### src/rtl/cpu_ctrl_pkg.sv
// Shared types and defaults for the CPU run controller.
package cpu_ctrl_pkg;
    localparam int WORD_W         = 32;
    localparam int RF_AW          = 5;
    localparam int DEF_INSTR_MAX  = 128;
    localparam int DEF_REG_MAX    = 32;
    localparam int DEF_MAX_CYCLES = 1024;

    typedef enum logic [2:0] {
        ST_IDLE,
        ST_LOAD,
        ST_RUN,
        ST_DUMP,
        ST_DONE
    } state_t;
endpackage

### src/rtl/rf_dump_streamer.sv
// Walks the register file R0..R[REG_MAX-1] onto a valid/ready stream.
module rf_dump_streamer
    import cpu_ctrl_pkg::*;
#(
    parameter int REG_MAX = DEF_REG_MAX
) (
    input  logic              clk,
    input  logic              rst,
    input  logic              active,
    input  logic              dump_ready,
    input  logic [WORD_W-1:0] rf_rdata,
    output logic [RF_AW-1:0]  rf_raddr,
    output logic              dump_valid,
    output logic [WORD_W-1:0] dump_data,
    output logic              dump_last,
    output logic              last_xfer
);
    logic [RF_AW-1:0] idx;

    // Index parks at 0 outside DUMP so every dump starts from R0.
    always_ff @(posedge clk) begin
        if (rst || !active)
            idx <= '0;
        else if (dump_valid && dump_ready)
            idx <= idx + 1'b1;
    end

    // The RF is frozen (cpu_en low) during DUMP, so data stays stable under stall.
    assign rf_raddr   = idx;
    assign dump_valid = active;
    assign dump_data  = active ? rf_rdata : '0;
    assign dump_last  = active && (idx == RF_AW'(REG_MAX - 1));
    assign last_xfer  = dump_valid && dump_ready && dump_last;
endmodule

### src/rtl/cpu_run_controller.sv
// Load program image, run the CPU from its own PC until program end, then dump registers.
module cpu_run_controller
    import cpu_ctrl_pkg::*;
#(
    parameter int INSTR_MAX  = DEF_INSTR_MAX,
    parameter int REG_MAX    = DEF_REG_MAX,
    parameter int MAX_CYCLES = DEF_MAX_CYCLES,
    localparam int IAW       = $clog2(INSTR_MAX),
    localparam int CW        = $clog2(MAX_CYCLES)
) (
    input  logic              clk,
    input  logic              rst,
    input  logic              start,
    input  logic              ld_valid,
    output logic              ld_ready,
    input  logic [7:0]        ld_data,
    output logic              im_we,
    output logic [IAW-1:0]    im_addr,
    output logic [7:0]        im_wdata,
    output logic [WORD_W-1:0] pc_out,
    input  logic [WORD_W-1:0] pc_next,
    output logic              cpu_en,
    output logic [RF_AW-1:0]  rf_raddr,
    input  logic [WORD_W-1:0] rf_rdata,
    output logic              dump_valid,
    input  logic              dump_ready,
    output logic [WORD_W-1:0] dump_data,
    output logic              dump_last,
    output logic              busy,
    output logic              done,
    output logic              timeout,
    output logic              misalign
);
    state_t         state, state_nx;
    logic [IAW-1:0] byte_cnt;
    logic [CW-1:0]  cyc_cnt;
    logic           last_xfer;
    logic           bad_pc, wd_hit, pc_end, run_exit, load_end;

    assign bad_pc   = pc_next[1:0] != 2'b00;
    assign wd_hit   = cyc_cnt == CW'(MAX_CYCLES - 1);
    // Unsigned compare also catches jumps past the end of the image.
    assign pc_end   = pc_out >= WORD_W'(INSTR_MAX - 4);
    assign run_exit = bad_pc || wd_hit || pc_end;
    assign load_end = ld_valid && (byte_cnt == IAW'(INSTR_MAX - 1));

    always_ff @(posedge clk) begin
        if (rst)
            state <= ST_IDLE;
        else
            state <= state_nx;
    end

    always_comb begin
        state_nx = state;
        case (state)
            ST_IDLE, ST_DONE: if (start)     state_nx = ST_LOAD;
            ST_LOAD:          if (load_end)  state_nx = ST_RUN;
            ST_RUN:           if (run_exit)  state_nx = ST_DUMP;
            ST_DUMP:          if (last_xfer) state_nx = ST_DONE;
            default:                         state_nx = ST_IDLE;
        endcase
    end

    always_ff @(posedge clk) begin
        if (rst) begin
            byte_cnt <= '0;
            pc_out   <= '0;
            cyc_cnt  <= '0;
            timeout  <= 1'b0;
            misalign <= 1'b0;
        end else begin
            case (state)
                ST_IDLE, ST_DONE: begin
                    if (start) begin
                        byte_cnt <= '0;
                        pc_out   <= '0;
                        cyc_cnt  <= '0;
                        timeout  <= 1'b0;
                        misalign <= 1'b0;
                    end
                end
                ST_LOAD: begin
                    if (ld_valid) byte_cnt <= byte_cnt + 1'b1;
                    if (load_end) pc_out <= '0;
                end
                ST_RUN: begin
                    // The instruction at pc_out executes this edge regardless of exit cause.
                    cyc_cnt <= cyc_cnt + 1'b1;
                    if (bad_pc)    misalign <= 1'b1;
                    if (wd_hit)    timeout  <= 1'b1;
                    if (!run_exit) pc_out   <= pc_next;
                end
                default: ;
            endcase
        end
    end

    assign ld_ready = state == ST_LOAD;
    assign im_we    = ld_ready && ld_valid;
    assign im_addr  = byte_cnt;
    assign im_wdata = ld_ready ? ld_data : 8'h00;
    assign cpu_en   = state == ST_RUN;
    assign busy     = (state == ST_LOAD) || (state == ST_RUN) || (state == ST_DUMP);
    assign done     = state == ST_DONE;

    rf_dump_streamer #(
        .REG_MAX (REG_MAX)
    ) u_dump (
        .clk        (clk),
        .rst        (rst),
        .active     (state == ST_DUMP),
        .dump_ready (dump_ready),
        .rf_rdata   (rf_rdata),
        .rf_raddr   (rf_raddr),
        .dump_valid (dump_valid),
        .dump_data  (dump_data),
        .dump_last  (dump_last),
        .last_xfer  (last_xfer)
    );
endmodule

### config.mk
export PLATFORM = asap7
export DESIGN_NAME = cpu_run_controller
export DESIGN_NICKNAME = d
export VERILOG_FILES = /design/src/rtl/cpu_ctrl_pkg.sv /design/src/rtl/rf_dump_streamer.sv /design/src/rtl/cpu_run_controller.sv
export SDC_FILE = /design/constraint.sdc
export NUM_CORES = 1
export LEC_CHECK = 0
export BUFFER_PORTS_ARGS = -buffer_cell BUFx2_ASAP7_75t_R
export CAP_MARGIN = 10
export CORE_MARGIN = 2
export CORE_UTILIZATION = 44
export CORNER = WC
export CTS_CLUSTER_SIZE = 30
export DETAILED_ROUTE_END_ITERATION = 16
export HOLD_SLACK_MARGIN = 5.0
export PLACE_DENSITY = 0.89
export SKIP_CTS_REPAIR_TIMING = 1
export SYNTH_ARGS = -nofsm -noshare
export SYNTH_HDL_FRONTEND = slang
export SYNTH_SLANG_ARGS = --single-unit
### constraint.sdc
# times in ps, capacitances in fF
create_clock -name clk -period 460 [get_ports clk]
set_input_delay 92 -clock clk [delete_from_list [all_inputs] [get_ports clk]]
set_output_delay 92 -clock clk [all_outputs]
set_load 0.5 [all_outputs]
Word level (Yosys, flattened, before mapping)
Cells that the tools add are included.
Widths: inputs -> output; s select.
{ "word_totals": {"regBits": 59} }
{ "op_classes": {"addsub": 3, "n_lt_le_gt_ge": 1, "eq_ne": 15, "muxes": 21, "n_reduce_logical": 23} }
{ "ops": {"columns": ["op", "n"], "rows": [
  ["$mux 32", 4],
  ["$pmux 32 s3", 1],
  ["$ge 32x7->1 const B", 1],
  ["$pmux 10 s2", 1],
  ["$mux 7", 2],
  ["$pmux 7 s2", 1],
  ["$mux 3", 4],
  ["$pmux 3 s4", 1],
  ["$add 10x1->10 const B", 1],
  ["$eq 10x10->1 const B", 1],
  ["$mux 10", 1],
  ["$reduce_and 3->1", 3],
  ["$mux 8", 1],
  ["$ne 2x1->1 const B", 4],
  ["$ne 2x2->1 const B", 4],
  ["$reduce_and 4->1", 2],
  ["$add 7x1->7 const B", 1],
  ["$eq 7x7->1 const B", 1],
  ["$eq 3x2->1 const B", 2],
  ["$reduce_bool 2->1", 3],
  ["$add 5x1->5 const B", 1],
  ["$eq 5x5->1 const B", 1],
  ["$logic_and 1x1->1", 5],
  ["$logic_or 1x1->1", 5],
  ["9 further kinds", 12]
]} }

Logic depth before layout (Yosys ltp)
{ "depth": {"depth_word": 5, "ltp_mapped": 10} }

By module
Synthesis repeated with hierarchy kept, for this count alone.
{ "hier_totals": {"hier_cells": 388, "area_unflattened_um2": 46.641} }
{ "by_module_without_submodules": {"columns": ["module", "n_inst", "cells_per_inst", "area_per_inst_um2", "seq_area_each_um2"], "rows": [
  ["cpu_run_controller", 1, 315, 39.176, 15.746],
  ["rf_dump_streamer", 1, 73, 7.465, 1.458]
]} }

Worst setup path before layout
No wires, ideal clock.
{ "synth_path": {"kind": "reg-to-reg", "from": "register state[2]", "to": "register pc_out[2]", "arrival_ps": 419.1, "t_required_ps": 431.9, "slack_ps": 12.7, "path_stages_with_launch": 10, "n_path_buf": 2, "path_cell_list": "DFFHQNx1 INVx1 OR3x1 BUFx6f INVx8 AND4x1 AO22x2 BUFx6f AND3x1 AO21x2"} }
{ "synth_via": {"elab_cells_between_ends": 11, "classes_between": "eq/ne (6); mux (1); reduce/logical (4)"} }
{ "synth_rtl": {"columns": ["item", "line", "rtl"], "rows": [
  ["start, declared", "cpu_run_controller.sv:34", "state_t state, state_nx;"],
  ["start signal, assigned", "cpu_run_controller.sv:51", "state <= state_nx;"],
  ["$eq 3x2->1 *", null, null],
  ["named net cpu_en", "cpu_run_controller.sv:22", "output logic cpu_en,"],
  ["$ne 2x2->1 (no source line) or $reduce_bool 3->1 (tied branches)", null, null],
  ["$reduce_and 4->1 (no source line)", null, null],
  ["end signal, assigned", "cpu_run_controller.sv:92", "if (!run_exit) pc_out <= pc_next;"],
  ["end, declared", "cpu_run_controller.sv:20", "output logic [WORD_W-1:0] pc_out,"]
]} }
Mark *: on every way through the listed nets, which the timed path passes. The rest lies on a longest branch.
A chain may end at the register's enable or synchronous reset.

Worst setup path in the final report
{ "layout_path": {"from": "register state[1]", "to": "register state[1]"} }
{ "layout_via": {"elab_chain_len": 5, "elab_cells_between_ends": 15, "classes_between": "eq/ne (8); mux (1); reduce/logical (6)"} }
{ "layout_lines": {"columns": ["item", "line", "rtl"], "rows": [
  ["$eq 3x2->1", "cpu_run_controller.sv:56, cpu_run_controller.sv:112", null],
  ["$logic_and 1x1->1, on equally long branches", "rf_dump_streamer.sv:33, rf_dump_streamer.sv:32", null],
  ["$logic_and 1x1->1", "rf_dump_streamer.sv:33", "assign last_xfer = dump_valid && dump_ready && dump_last;"],
  ["$ne 2x2->1 (no source line)", null, null],
  ["$reduce_and 4->1 (no source line)", null, null]
]} }
Parallel ways exist; a longest one is shown, timed or not.

==> results.md <==
* Crit path kind: register to register
* Most frequent cells in the layout: 188 x BUFx2, 60 x INVx1, 59 x DFFHQNx1, 43 x NOR2x1, 40 x AND3x1
* Final #Nets at 695
* MaxCap Viol Count at 0
* Worst R2R Setup Slack at -12 ps
* Finished Core Util at 0.6487
* Deepest clock path buffer count at 2
* Ys async rst share at 0
* Flops & latches, synth at 59
* Post-synthesis compound-gate area fraction at 0.1472
* CTS buffer count at 9
* Top layer in use: M5
* Top cells by area, synth: DFFHQNx1 36%, AND2x2 9.3%, NOR2x1 7.9%, AND3x1 7.5%, AO21x2 6.2%
* First-pass GRT wire length at a little over 2 mm
* Final setup TNS at -231.6 ps
* Router iterations before antenna repair at 4
* H-tree depth at 3
* Post-synthesis sequential area ratio at 0.3596
* All-Layer GR Usage at 0.07570
* Maximum clock frequency at 2120 MHz
* Final Hold Viols at 0
* Crit Path Max Fanout at 4
* Via count at 4,336
* Core area at about 110 um2
* Clk Latency, worst-skew pair at 93 ps
* Most common cell after layout, fill and taps aside: BUFx2
* Cell depth of the worst hold path at 3
* Largest family of logic cells by synthesized area: simple AND/OR/NAND/NOR gates
* Adder-Cell Fraction of Synth Area at 0
* Syn avg cell area at 0.1153 um2
* Starting density of the core at 0.4497
* M3 wire len at 657 um
* Worst slew pin tran at 204.0 ps
* # IOs at 170
* CP startpoint: state[1]$_SDFFE_PP0P_
* Max rail drop VDD at 2.900 mV
* Skew final at 8.402 ps
* Routed WL per cell at slightly above 2 um
* FP Rows at 38
* Initial DRC Count at 96
* DRT antenna net count at 0
* Diodes inserted at 0
* Final GP Congestion at 0.5975
* Worst reg2reg path depth at 10
* Tightest Hold Check Type: input pin to register
* Clk sinks at 59
* Layout area overhead at 44.25%
* Root Driver: BUFx2
* Worst-path clk slew at between 40 and 50 ps
* Minimum clock period at 471.8 ps
* Mapped Area at 47.84 um2
* RSZ-0062 raised after global routing: true
* Yosys warns at 1
* Top FF cell, synth: DFFHQNx1
* Failing checks: setup timing
* Chip width at around 14 um
* DRC at 0
* Required @ worst endpoint at 536 ps
* Slew Limit Fails at 0
* Status: finished, violations left
* GRT overflow at 0
* TritonCTS clock tree: built
* Setup crit start kind: register
* Crit share post-route at 1.026
* Share of cells above drive strength 1 at 0.5531
* Setup Viol. Count Final at 42
* Worst EP arrival at around 550 ps
* Synth Instances at 415
* Die height at 14.43 um
* HP Start: pc_next[10]
* Post-synth top area share at 0.3596
* Slack of the critical path at -11.80 ps
* Wl on M2 at 495 um
* Cell variety after synth at 34
* Xor and xnor area share after synthesis at 0.01006
* Worst slew margin at 0.3626
* Area leader, netlist: DFFHQNx1
* Nature of the critical path endpoint: register
* Port Buffer Count at 169
* Post-detail-place hpwl at 1.119 mm
* Hold Worst Slack at approximately 42 ps
* Die area at 208.1 um2
* Vias in the first global route at 3,966
* R2r endpoint: state[1]$_SDFFE_PP0P_
* WL M4 at about 220 um
* Syn Nets at slightly below 500
* Via density at 6.212
* FF-to-FF Start: state[1]$_SDFFE_PP0P_
* Largest net degree at the start of global routing at 38
* Min-Delay Endpoint: pc_out[10]$_SDFFE_PP0P_
* Leakage at 1.171 uW
* Simple logic cell fraction of the synthesized area at 0.3712
* Power Density at 7185 mW/mm2
* Post-Route WL at 1.443 mm
==> logic make-up after synthesis <==
logic type,Yosys count
compound gates,67
flops,59
buf+inv,91
xor+xnor,3
simple gates,195
==> synth_stat cells (2+ instances only) <==
cell,number
INVx1,61
DFFHQNx1,59
AND2x2,51
NOR2x1,43
AND3x1,41
AO21x2,29
OR3x1,19
BUFx2,18
NAND2x1,14
AO21x1,12
AND4x1,9
AOI21x1,7
OR4x1,7
OA211x2,6
BUFx6f,5
OAI21x1,5
BUFx3,4
OA21x2,4
OR2x2,3
AO32x1,2
NOR2x2,2
XNOR2x2,2
==> worst max-delay path by stage <==
stage	slack [ps]	cells past startpoint	end
5_1_grt	-25	6	dump_data[21]
3_3_place_gp	26	8	pc_out[7]$_SDFFE_PP0P_
2_1_floorplan	13	9	pc_out[2]$_SDFFE_PP0P_
4_1_cts	-76	6	im_we
3_5_place_dp	18	8	pc_out[15]$_SDFFE_PP0P_
6_report	-12	10	state[1]$_SDFFE_PP0P_
==> stage by stage <==
step / setup WS [ps] / cells / cell area (um2) / total power (uW)
finish: -11.80 / 698 / 69.01 / 495.8
global route: -24.89 / 698 / 69.01 / 512.2
CTS: -76.11 / 680 / 64.04 / 437.3
detailed placement: 18.09 / 665 / 62.50 / 358.4
global placement: 26.33 / 665 / 62.50 / 355.2
floorplan: 12.73 / 415 / 47.84 / 314.3
==> power breakdown <==
part / internal, uW / switching [uW]
Sequential: 137 / 7.17
Combinational: 138 / 129
Clock: 42.9 / 40.6
==> flip-flops by register name, indices dropped and copies added, names as in the netlist <==
signal,cells
state,3
u_dump.rf_raddr,5
timeout,1
cyc_cnt,10
im_addr,7
misalign,1
pc_out,32
==> per-layer routing <==
metal  up-vias  GRT usage
M1        1742          -
M7           -          0
M4          78    0.05809
M3         325     0.1407
M6           0          0
M5           0    0.03077
M2        2191     0.1445
==> layout make-up <==
type	instances	area, um2
multi-input combinational	265	26.65
inverter	64	3.003
sequential	59	17.20
tap	76	2.216
timing repair inverter	1	0.07290
fill	521	37.37
timing repair buffer	218	18.33
clock buffer	15	1.531
==> critical path, stage by stage, from the launching register on <==
cell      delay (ps)
DFFHQNx1         101
INVx2             25
OR3x2             72
INVx3             26
BUFx6f            30
BUFx2             27
BUFx2             27
NAND2x1           18
NAND3x1           43
OR4x1             39
AND4x1            45
(Power assumes the default switching activity.)
